**config.mk**
```make
export PLATFORM = asap7
export DESIGN_NAME = ex_mem_reg
export DESIGN_NICKNAME = d
export VERILOG_FILES = /design/src/rtl/ex_mem_reg_pkg.sv /design/src/rtl/ex_mem_reg_forward_unit.sv /design/src/rtl/ex_mem_reg.sv
export SDC_FILE = /design/constraint.sdc
export NUM_CORES = 1
export LEC_CHECK = 0
export BUFFER_PORTS_ARGS = -buffer_cell BUFx4_ASAP7_75t_R
export CELL_PAD_IN_SITES_DETAIL_PLACEMENT = 0
export CELL_PAD_IN_SITES_GLOBAL_PLACEMENT = 1
export CORE_MARGIN = 1
export CORE_UTILIZATION = 35
export CORNER = TC
export CTS_CLUSTER_DIAMETER = 15
export DETAILED_ROUTE_END_ITERATION = 7
export HOLD_SLACK_MARGIN = 12.0
export PLACE_DENSITY = 0.89
export SLEW_MARGIN = 20
export SYNTH_ARGS = -nofsm -noshare
export SYNTH_HDL_FRONTEND = slang
export SYNTH_SLANG_ARGS = --single-unit
```
**constraint.sdc**
```tcl
# times in ps, capacitances in fF
create_clock -name clk -period 460 [get_ports clk]
set_input_delay 23 -clock clk [delete_from_list [all_inputs] [get_ports clk]]
set_output_delay 23 -clock clk [all_outputs]
set_load 5 [all_outputs]
```
**src/rtl/ex_mem_reg_pkg.sv**
```systemverilog
// ex_mem_reg_pkg: shared pipeline forwarding encodings and register-index width
package ex_mem_reg_pkg;
  localparam int REG_W = 5;
  typedef enum logic [1:0] {
    FWD_NONE = 2'b00,
    FWD_WB   = 2'b01,
    FWD_MEM  = 2'b10
  } fwd_e;
endpackage

```
**src/rtl/ex_mem_reg_forward_unit.sv**
```systemverilog
// forward_unit: EX/MEM and MEM/WB operand forwarding select plus load-use detect
module forward_unit
  import ex_mem_reg_pkg::*;
(
  input  logic             mem_valid,
  input  logic             mem_reg_write,
  input  logic             mem_mem_to_reg,
  input  logic [REG_W-1:0] mem_rd,
  input  logic [REG_W-1:0] id_rs,
  input  logic [REG_W-1:0] id_rt,
  input  logic             wb_reg_write,
  input  logic [REG_W-1:0] wb_rd,
  output logic [1:0]       fwd_a,
  output logic [1:0]       fwd_b,
  output logic             load_use
);
  logic mem_ok, wb_ok;
  always_comb begin
    mem_ok = mem_valid & mem_reg_write & ~mem_mem_to_reg & |mem_rd;
    wb_ok = wb_reg_write & |wb_rd;
    fwd_a = (mem_ok && mem_rd == id_rs) ? FWD_MEM : (wb_ok && wb_rd == id_rs) ? FWD_WB : FWD_NONE;
    fwd_b = (mem_ok && mem_rd == id_rt) ? FWD_MEM : (wb_ok && wb_rd == id_rt) ? FWD_WB : FWD_NONE;
    load_use = mem_valid & mem_mem_to_reg & |mem_rd & (mem_rd == id_rs | mem_rd == id_rt);
  end
endmodule

```
**src/rtl/ex_mem_reg.sv**
```systemverilog
// ex_mem_reg: EX/MEM pipeline register with stall/flush, forwarding and stall counter
module ex_mem_reg
  import ex_mem_reg_pkg::*;
(
  input  logic             clk,
  input  logic             rst,
  input  logic             stall,
  input  logic             flush,
  input  logic             ex_valid,
  input  logic [31:0]      ex_alu_res,
  input  logic [31:0]      ex_store_data,
  input  logic             ex_mem_write,
  input  logic             ex_reg_write,
  input  logic             ex_mem_to_reg,
  input  logic [REG_W-1:0] ex_rd,
  input  logic [REG_W-1:0] id_rs,
  input  logic [REG_W-1:0] id_rt,
  input  logic             wb_reg_write,
  input  logic [REG_W-1:0] wb_rd,
  output logic             mem_valid,
  output logic [31:0]      ALURes,
  output logic [31:0]      RdRqIn,
  output logic             Mem_Write,
  output logic             mem_reg_write,
  output logic             mem_mem_to_reg,
  output logic [REG_W-1:0] mem_rd,
  output logic [1:0]       fwd_a,
  output logic [1:0]       fwd_b,
  output logic             load_use,
  output logic [15:0]      stall_cnt
);
  always_ff @(posedge clk) begin
    if (rst || flush) begin
      mem_valid <= 1'b0;
      ALURes <= '0;
      RdRqIn <= '0;
      Mem_Write <= 1'b0;
      mem_reg_write <= 1'b0;
      mem_mem_to_reg <= 1'b0;
      mem_rd <= '0;
    end else if (!stall) begin
      mem_valid <= ex_valid;
      ALURes <= ex_alu_res;
      RdRqIn <= ex_store_data;
      Mem_Write <= ex_mem_write & ex_valid;
      mem_reg_write <= ex_reg_write & ex_valid;
      mem_mem_to_reg <= ex_mem_to_reg;
      mem_rd <= ex_rd;
    end
  end
  always_ff @(posedge clk) begin
    if (rst) stall_cnt <= '0;
    else if (stall && !flush && !(&stall_cnt)) stall_cnt <= stall_cnt + 16'd1;
  end
  forward_unit u_fwd (
    .mem_valid(mem_valid),
    .mem_reg_write(mem_reg_write),
    .mem_mem_to_reg(mem_mem_to_reg),
    .mem_rd(mem_rd),
    .id_rs(id_rs),
    .id_rt(id_rt),
    .wb_reg_write(wb_reg_write),
    .wb_rd(wb_rd),
    .fwd_a(fwd_a),
    .fwd_b(fwd_b),
    .load_use(load_use)
  );
endmodule

```
==> summary.md, run 1 <==
| Metric | Value |
|---|---|
| CP Capture Type | output port |
| Largest regs | ALURes: 32 flops, RdRqIn: 32 flops, stall_cnt: 16 flops |
| Vias per inst | roughly 6.3 |
| Longest Clk Path Bufs | 2 |
| Max-slew violations | 0 |
| Syn Inst Count | 467 |
| Mapped Area | 60.0 um^2 |
| CP max FO | 4 |
| Outcome | finished clean |
| Pwr Density | just under 6000 mW/mm^2 |
| Final clock skew | 3.52 ps |
| H-tree depth | 3 |
| Design area | 83.6 um^2 |
| Count leader, synth | INVx1 |
| Worst setup margin | about 130 ps |
| Fill count | approximately 900 |
| Post-DRT Antenna Nets | 0 |
| Wire per inst | roughly 1.9 um |
| Root cell of the clock tree | BUFx4 |
| FFs w/ async S/R, synth | 0% |
| Final min period | approximately 330 ps |
| CP cell instances | XNOR2x2, OR5x1, OA211x2, BUFx4 |
| Final hold violation count | 0 |
| Vias in the first global route | 4,623 |
| Worst vdd ir | 0.00150 V |
| GRT Overall Usage | 7.65% |
| Fmax | roughly 3.1 GHz |
| Number of buffers inserted by port buffering | roughly 190 |
| Total power | 0.000493 W |
| Top-area cell type share of the netlist area | 43.2% |
| CORE AREA | about 170 um^2 |
| Postcts setup bufs | 0 |
| Relative slew slack | 48.4% |
| Initial Util | 35.4% |
| Setup WS pre-CTS | roughly 160 ps |
| Resized cells post-CTS | 0 |
| Fin nets | ~760 |
| Via count | 4,828 |
| Worst path required time | 437 ps |
| Startpoint Class | register |
| Cell accounting for the most synthesized area | DFFHQNx1 |
| Hpwl dp | 1.09 mm |
| Initial DRC Count | 65 |
| Layout cell share with drive strength beyond 1 | 62.3% |
| Synth area leaders | DFFHQNx1, OA211x2, OR2x2 |
| First-pass GRT wire length | between 2 and 2.5 mm |
| Dominant register cell in the synthesized netlist | DFFHQNx1 |
| RR Startpoint | stall_cnt[14] |
| Die Ht | 15.1 um |
| Hold Path Class | in -> reg |
| Clk slew on worst S/H paths | 27 ps |
| FF-to-FF End | stall_cnt[3] |
| Setup crit start | mem_rd[3] |
| CTS Buf Count | 9 |
| DR WL M4 | 137 um |
| Final setup viols | 0 |
| Diode count | 0 |
| Fin crit share | 71.3% |
| Clock Latency Late Sink | 65 ps |
| Area Overhead vs Synth | 39.3% |
| Pre-antenna DRT Iters | 2 |
| Final wirelength | 1.45 mm |
| Highest Signal Layer | M5 |
| Cell Area, Placed | between 70 and 80 um^2 |
| R2R cell count | 4 |
| Pin count of the biggest net entering global routing | 50 |
| Register area | 26.0 um^2 |
| M2 wire length | 568 um |
| Slew @ Worst Pin | roughly 170 ps |
| # DRC | 0 |
| CTS Sinks | between 80 and 90 |
| Crit path arrival time | about 300 ps |
| Synth Warn # | 1 |
| Area of the multi-input gates | 27.5 um^2 |
| Rows | 48 |
| Path type of the worst setup path | reg -> out |
| Die Area | 228 um^2 |
| Routed M3 length | roughly 660 um |
| Avg Synthesized Cell Area | around 0.13 um^2 |
| Critical path endpoint | fwd_b[0] |
| Max-Cap Viols | 0 |
| R2R setup slack | 162 ps |
| RSZ-0062 raised after global routing | no |
| CP peak stage delay | between 60 and 70 ps |
| Yosys cell types | 32 |
| Synth Register Bits | just under 90 |
| Top-level port count | 187 |
| Leak Pwr | 84.8 nW |
| Hold WS | 16.2 ps |
| TritonCTS clock tree | done |
| Horiz. Die Dim | 15.1 um |
| Post-Syn Nets | 560 |
| Sequential fraction of the synthesis area | 43.2% |
| Setup_tns | 0 ps |
| GPL Wtd Cong | approximately 0.57 |
| Top cells by count, synth | INVx1, DFFHQNx1, OA211x2 |
| GR Overflow Total | 0 |
| Worst path slowest cell | DFFHQNx1 |
## area by class of cell
cell class / count / area share (%)
Tap cell: 96 / 3.35
Clock inverter: 3 / 0.262
Multi-Input combinational cell: 253 / 32.8
Sequential cell: 89 / 31.0
Timing Repair Buffer: 216 / 25.5
Inverter: 94 / 4.95
Clock buffer: 13 / 2.09
## power breakdown
part	total [W]	switching, W	internal (W)
Sequential	0.000240	0.00000335	0.000237
Combinational	0.0000998	0.0000423	0.0000574
Clock	0.000153	0.0000785	0.0000746
Total	0.000493	0.000124	0.000369
## cells in the final DEF (no fill, tap or decap), drive strengths merged, types with 3 or more instances in the layout
cell    instances
BUF           229
INV            97
DFFHQN         89
OA211          75
OR2            70
XNOR2          20
NOR2           11
AND3           10
OR3             9
AO21            9
OR4             8
AND5            6
OAI21           6
AND2            5
OA21            4
OR5             3
NAND2           3
AND4            3
## per-layer routing
layer	GRT usage [%]	vias up
M6	0	0
M7	0	-
M4	3.15	116
M2	16.6	2482
M5	3.37	0
M3	14.4	306
M1	-	1924
## worst max-delay path, delay by kind of cell, from the launching register on
kind | cells | cell delay (ps)
flip-flops | 1 | 69
AO/OA/AOI/OAI | 1 | 39
AND/OR/NAND/NOR | 1 | 60
buffers and inverters | 1 | 32
XOR/XNOR | 1 | 42
## cell families (layout without fill, tap and decap cells)
kind of cell / Yosys count / after routing / synth area share (%)
AOI/OAI and AO/OA: 102 / 102 / 19.9
buffers and inverters: 125 / 326 / 11.0
DFF: 89 / 89 / 43.2
and+or+nand+nor: 131 / 131 / 20.5
xor gates and xnor gates: 20 / 20 / 5.34
## per-stage QoR
| stage | util (%) | instances |
|---|---|---|
| 2_1_floorplan | - | 467 |
| 3_3_place_gp | 47.1 | 722 |
| 3_5_place_dp | 47.1 | 722 |
| 4_1_cts | 48.6 | 746 |
| 5_1_grt | 49.4 | 764 |
| 6_report | 49.4 | 764 |
## how the worst min path moves through the flow
stage | start | cells past startpoint | slack, ps | to
final | ex_alu_res[0] | 3 | 16 | ALURes[0]
after global routing | ex_alu_res[9] | 3 | 12 | ALURes[9]
after CTS | ex_alu_res[1] | 3 | 13 | ALURes[1]
after detailed placement | rst | 2 | 49 | stall_cnt[15]
after global placement | rst | 2 | 49 | stall_cnt[15]
after floorplan | rst | 2 | 43 | stall_cnt[15]
## what timing repair did
item / in CTS / in global routing
hold buffers: 8 / 18
setup endpoints to repair: 0 / 0
endpoints found under the hold margin: 8 / 18
No activity file was read; power rests on OpenSTA's default activity.
==> run 2: changes to the inputs <==
==> constraint.sdc (replaced) <==
# times in ps, capacitances in fF
create_clock -name clk -period 308 [get_ports clk]
set_input_delay 15.4 -clock clk [delete_from_list [all_inputs] [get_ports clk]]
set_output_delay 15.4 -clock clk [all_outputs]
set_load 5 [all_outputs]
==> summary.md, run 2 (synthesized netlist as in run 1, its figures left out) <==
| Metric | Value |
|---|---|
| CORE AREA | 169 um^2 |
| Rows | 48 |
| Pwr Density | 8670 mW/mm^2 |
| CTS Buf Count | 9 |
| Final min period | 309 ps |
| Initial Util | 35.4% |
| Failing checks | setup timing |
| Hold Path Class | in -> reg |
| Internal | 0.000578 W |
| Number of buffers inserted by port buffering | around 190 |
| Die Area | 228 um^2 |
| GR Overflow Total | 0 |
| Setup_tns | -1.35 ps |
| Pre-antenna DRT Iters | 4 |
| # DRC | 0 |
| Leak Pwr | 92.3 nW |
| Net Switching | 0.000196 W |
| RSZ-0062 raised after global routing | yes |
| Max-Cap Viols | 0 |
| R2R setup slack | 31 ps |
| Fin crit share | 100% |
| Die Ht | around 15 um |
| Area Overhead vs Synth | 48.8% |
| Final hold violation count | 0 |
| Final wirelength | around 1.6 mm |
| Most frequent cell on the critical path | BUFx3 |
| GPL Wtd Cong | around 0.57 |
| Startpoint Class | register |
| Top-level port count | between 150 and 200 |
| Largest regs | ALURes: 32 flops, RdRqIn: 32 flops, stall_cnt: 16 flops |
| Setup WS pre-CTS | between 30 and 40 ps |
| Pin count of the biggest net entering global routing | 50 |
| Most frequent cells in the layout | BUFx4, INVx1, DFFHQNx1 |
| CP Capture Type | output port |
| Most common cell after layout, fill and taps aside | BUFx4 |
| FF-to-FF End | stall_cnt[12] |
| CTS Sinks | 89 |
| Crit path arrival time | 294 ps |
| Clock Latency Late Sink | 65 ps |
| CP cell instances | BUFx3, XNOR2x2, OR5x1, BUFx3, AOI21x1, BUFx6f |
| Initial DRC Count | 156 |
| Via count | 5,221 |
| Worst vdd ir | 0.00296 V |
| R2R cell count | 4 |
| H-tree depth | 3 |
| Longest Clk Path Bufs | 2 |
| Path type of the worst setup path | reg -> out |
| CP max FO | 4 |
| RR Startpoint | stall_cnt[3] |
| Worst setup margin | -1.35 ps |
| GRT Overall Usage | 8.34% |
| Combinational share of power | 21.1% |
| Layout cell share with drive strength beyond 1 | 65.8% |
| Slew @ Worst Pin | 101 ps |
| Horiz. Die Dim | 15.1 um |
| Root cell of the clock tree | BUFx4 |
| Vias in the first global route | between 5,000 and 6,000 |
| Wire per inst | 1.87 um |
| Final setup viols | 1 |
| Worst path slowest cell | DFFHQNx1 |
| Setup crit start | mem_rd[3] |
| Sequential fraction of design power | ~46% |
| Post-DRT Antenna Nets | 0 |
| Worst path required time | 293 ps |
| Final clock skew | a little under 4 ps |
| Max-slew violations | 0 |
| Fmax | 3.23 GHz |
| Diode count | 0 |
| Clock network power share | 32.7% |
| Switching fraction of total power | between 20% and 30% |
| CP peak stage delay | 69 ps |
| TritonCTS clock tree | done |
| First-pass GRT wire length | 2.47 mm |
| Relative slew slack | 68.5% |
| Vias per inst | 6.27 |
| Fin nets | 825 |
| Critical path endpoint | load_use |
| Outcome | complete, but fails checks |
| Hpwl dp | 1.13 mm |
| Clk slew on worst S/H paths | 28 ps |
## run 2: changes by cell type in the layout (fill, tap and decap cells not counted)
cell    change
BUFx2      +56
BUFx3      +12
BUFx10      -1
INVx6       +1
BUFx6f      +5
BUFx4       -5
BUFx24      +1
## run 2: worst max-delay path, delay by kind of cell, from the launching register on
family / cells / cell delay (ps)
xor+xnor: 1 / 33
compound gates: 1 / 13
flops: 1 / 69
buf+inv: 3 / 71
simple gates: 1 / 42
## run 2: power by group through the flow
stage	sequential (W)	combinational (W)	clock [W]
5_1_grt	0.000359	0.000170	0.000268
4_1_cts	0.000358	0.000164	0.000257
2_1_floorplan	0.000372	0.0000856	0
6_report	0.000358	0.000164	0.000253
3_5_place_dp	0.000373	0.000145	0
3_3_place_gp	0.000373	0.000144	0
## run 2: metrics by stage
| step | hold WS (ps) | cell area [um^2] | std cells | util [%] | total power [W] |
|---|---|---|---|---|---|
| 2_1_floorplan | 35.8 | 60.0 | 467 | - | 0.000458 |
| 3_3_place_gp | 41.6 | 80.4 | 729 | 47.4 | 0.000516 |
| 3_5_place_dp | 42.2 | 80.4 | 729 | 47.4 | 0.000518 |
| 4_1_cts | 13.2 | 89.0 | 830 | 52.5 | 0.000779 |
| 5_1_grt | 13.7 | 89.3 | 833 | 52.7 | 0.000796 |
| 6_report | 16.5 | 89.3 | 833 | 52.7 | 0.000775 |
## run 2: how the worst min path moves through the flow
| stage | from | to | slack, ps | depth (start not counted) |
|---|---|---|---|---|
| after detailed placement | rst | stall_cnt[15] | 42 | 2 |
| after global routing | stall | stall_cnt[0] | 14 | 3 |
| after floorplan | rst | stall_cnt[15] | 36 | 2 |
| after global placement | rst | stall_cnt[15] | 42 | 2 |
| after CTS | stall | stall_cnt[0] | 13 | 3 |
| final | stall | stall_cnt[0] | 16 | 3 |
## run 2: area by class of cell
class | instances | area [um^2]
Tap cell | 96 | 2.80
Inverter | 94 | 4.14
Clock buffer | 12 | 1.91
Sequential cell | 89 | 26.0
Multi-Input combinational cell | 253 | 27.5
Clock inverter | 4 | 0.335
Timing Repair Buffer | 285 | 26.7
Fill cell | 808 | 80.1
## run 2: repair_timing
item / CTS / global route
endpoints found under the setup margin: 2 / 5
gates resized for setup: 7 / 3
hold buffers: 82 / 1
pin swaps: 7 / 5
endpoints found under the hold margin: 79 / 1
setup buffers: 3 / 2
cloned: 0 / 0
## run 2: layer usage
metal | wire (um) | share of wire (%) | GRT usage, %
M2 | 558 | 36 | 16.9
M3 | 741 | 48 | 16.8
M4 | 153 | 9.8 | 3.08
M5 | 105 | 6.7 | 4.02
M6 | 0 | 0 | 0
M7 | 0 | 0 | 0
==> run 3: changes to the inputs <==
--- a/config.mk
+++ b/config.mk
@@ -5,6 +5,7 @@
 export SDC_FILE = /design/constraint.sdc
 export NUM_CORES = 1
 export LEC_CHECK = 0
+export ABC_AREA = 1
 export BUFFER_PORTS_ARGS = -buffer_cell BUFx4_ASAP7_75t_R
 export CELL_PAD_IN_SITES_DETAIL_PLACEMENT = 0
 export CELL_PAD_IN_SITES_GLOBAL_PLACEMENT = 1
@@ -14,7 +15,7 @@
 export CTS_CLUSTER_DIAMETER = 15
 export DETAILED_ROUTE_END_ITERATION = 7
 export HOLD_SLACK_MARGIN = 12.0
-export PLACE_DENSITY = 0.89
+export PLACE_DENSITY = 0.88
 export SLEW_MARGIN = 20
 export SYNTH_ARGS = -nofsm -noshare
 export SYNTH_HDL_FRONTEND = slang
==> summary.md, run 3 <==
| Metric | Value |
|---|---|
| Outcome | finished clean |
| Synth Register Bits | approximately 90 |
| TritonCTS clock tree | done |
| Fin nets | 922 |
| Post-Syn Nets | 594 |
| Register area | 26.0 um^2 |
| CP Capture Type | output port |
| Area Overhead vs Synth | 52.3% |
| Final setup viols | 0 |
| Synth Warn # | 1 |
| Hpwl dp | about 1.1 mm |
| Vias per inst | 5.91 |
| Cell accounting for the most synthesized area | DFFHQNx1 |
| CP cell instances | INVx1, OR3x1, OAI21x1, NOR2x1, NOR2x1, BUFx4 |
| Startpoint Class | register |
| CORE AREA | 178 um^2 |
| Horiz. Die Dim | between 15 and 20 um |
| Most frequent cell on the critical path | NOR2x1 |
| # DRC | 0 |
| Pwr Density | 7740 mW/mm^2 |
| Largest regs | ALURes: 32 flops, RdRqIn: 32 flops, stall_cnt: 16 flops |
| Routed M3 length | 798 um |
| CTS Sinks | 89 |
| DR WL M4 | 140 um |
| CTS Buf Count | 9 |
| Fill count | 847 |
| Number of buffers inserted by port buffering | 186 |
| CP peak stage delay | between 60 and 70 ps |
| M2 wire length | slightly above 600 um |
| Most frequent cells in the layout | BUFx4, BUFx2, OA21x2 |
| Syn Inst Count | around 500 |
| Setup_tns | 0 ps |
| Worst path slowest cell | DFFHQNx1 |
| Leak Pwr | 97.6 nW |
| First-pass GRT wire length | 2.63 mm |
| Sequential fraction of the synthesis area | 40.9% |
| Die Area | 239 um^2 |
| Crit path arrival time | approximately 280 ps |
| Synth area leaders | DFFHQNx1, OA21x2, INVx1 |
| Final min period | 293 ps |
| GR Overflow Total | 0 |
| Slew @ Worst Pin | around 190 ps |
| Wire per inst | 1.75 um |
| Count leader, synth | OA21x2 |
| Longest Clk Path Bufs | 2 |
| Final clock skew | 4.65 ps |
| Pre-antenna DRT Iters | 4 |
| Post-Route Utilization | 54.4% |
| Worst vdd ir | 0.00230 V |
| Diode count | 0 |
| GRT Overall Usage | 8.40% |
| Fmax | 3.41 GHz |
| Initial Util | around 36% |
| Relative slew slack | between 40% and 50% |
| Via count | between 5,000 and 6,000 |
| Hold Path Class | in -> reg |
| Final hold violation count | 0 |
| Most common cell after layout, fill and taps aside | BUFx4 |
| Max-slew violations | 0 |
| Avg Synthesized Cell Area | 0.127 um^2 |
| Mapped Area | 63.5 um^2 |
| Top-level port count | between 150 and 200 |
| Worst path required time | 293 ps |
| Max-Cap Viols | 0 |
| H-tree depth | 3 |
| Pin count of the biggest net entering global routing | 75 |
| GPL Wtd Cong | between 0.5 and 0.6 |
| Layout cell share with drive strength beyond 1 | 65.2% |
| Vias in the first global route | 5,511 |
| Path type of the worst setup path | reg -> out |
| Clk slew on worst S/H paths | roughly 25 ps |
| Root cell of the clock tree | BUFx4 |
| Rows | 49 |
| Initial DRC Count | 60 |
| Fin crit share | 95.2% |
| RSZ-0062 raised after global routing | yes |
| Final wirelength | ~1.6 mm |
| Post-DRT Antenna Nets | 0 |
| Area of the multi-input gates | 31.0 um^2 |
| Die Ht | 15.5 um |
| FFs w/ async S/R, synth | 0% |
| Yosys cell types | 26 |
| Clock Latency Late Sink | 66 ps |
| Top-area cell type share of the netlist area | 40.9% |
| Top cells by count, synth | OA21x2, INVx1, DFFHQNx1 |
| CP max FO | 4 |
| Dominant register cell in the synthesized netlist | DFFHQNx1 |
-- run 3: cell count changes in the layout (fill, tap and decap cells not counted), moves of 14 or more --
| cell | before | now |
|---|---|---|
| OA21x2 | 4 | 141 |
| BUFx2 | 83 | 148 |
| NAND2x1 | 3 | 21 |
| OR2x2 | 70 | 0 |
| AOI21x1 | 2 | 17 |
| NOR2x1 | 11 | 26 |
| XOR2x2 | 0 | 14 |
| OA211x2 | 75 | 0 |
-- run 3: cell families (layout without fill, tap and decap cells) --
family | Yosys count | count (layout) | share of synthesized area [%]
compound gates | 177 | 177 | 29.3
xor+xnor | 21 | 21 | 5.30
buf+inv | 127 | 460 | 10.3
flops | 89 | 89 | 40.9
simple gates | 87 | 87 | 14.3
-- run 3: final cells by class --
type,instances,share of cell area [%]
multi-input cells,285,32.1
flip-flops and latches,89,26.8
clock inverters,3,0.286
inverters,101,4.64
clock buffers,13,1.39
well taps,98,2.95
repair buffers,343,31.8
-- run 3: path summary, 6_finish.rpt --
path / cells past startpoint / end / startpoint / slack, ps
setup / recovery: 6 / fwd_b[0] / mem_rd[1] / 15
hold / removal: 5 / Mem_Write / ex_mem_write / 25
setup reg to reg: 7 / stall_cnt[14] / stall_cnt[0] / 34
hold reg to reg: 1 / stall_cnt[15] / stall_cnt[15] / 59
-- run 3: worst max-delay path, delay by kind of cell, from the launching register on --
family,cells,cell delay [ps]
simple gates,3,71
buf+inv,2,53
compound gates,1,20
flops,1,68
-- run 3: per-layer routing --
layer	part of all wire (%)	GRT usage [%]	up-vias
M1	-	-	2239
M6	0	0	0
M7	0	0	-
M3	49	17.3	311
M5	5.5	3.37	0
M4	8.6	2.97	111
M2	37	17.2	2845
-- run 3: what timing repair did --
action                                  CTS  global route
pin swaps                                 0             3
setup buffers                             1             3
hold buffers                            147             0
hold endpoints to repair                 89             0
gates resized for setup                   0             1
endpoints found under the setup margin    1             2
-- run 3: stage by stage --
step	setup slack, ps	area [um^2]	power, W	hold slack, ps	std cells
2_1_floorplan	41.4	63.5	0.000470	37.5	501
3_3_place_gp	7.79	84.0	0.000530	45.5	765
3_5_place_dp	3.72	84.0	0.000531	45.5	765
4_1_cts	6.19	96.4	0.000752	21.5	929
5_1_grt	-0.307	96.7	0.000771	20.5	932
6_report	14.7	96.7	0.000749	24.8	932
-- run 3: report_power, final --
| part | switching (W) | internal, W |
|---|---|---|
| Clock | 0.000120 | 0.0000791 |
| Combinational | 0.0000822 | 0.000109 |
| Sequential | 0.00000487 | 0.000353 |
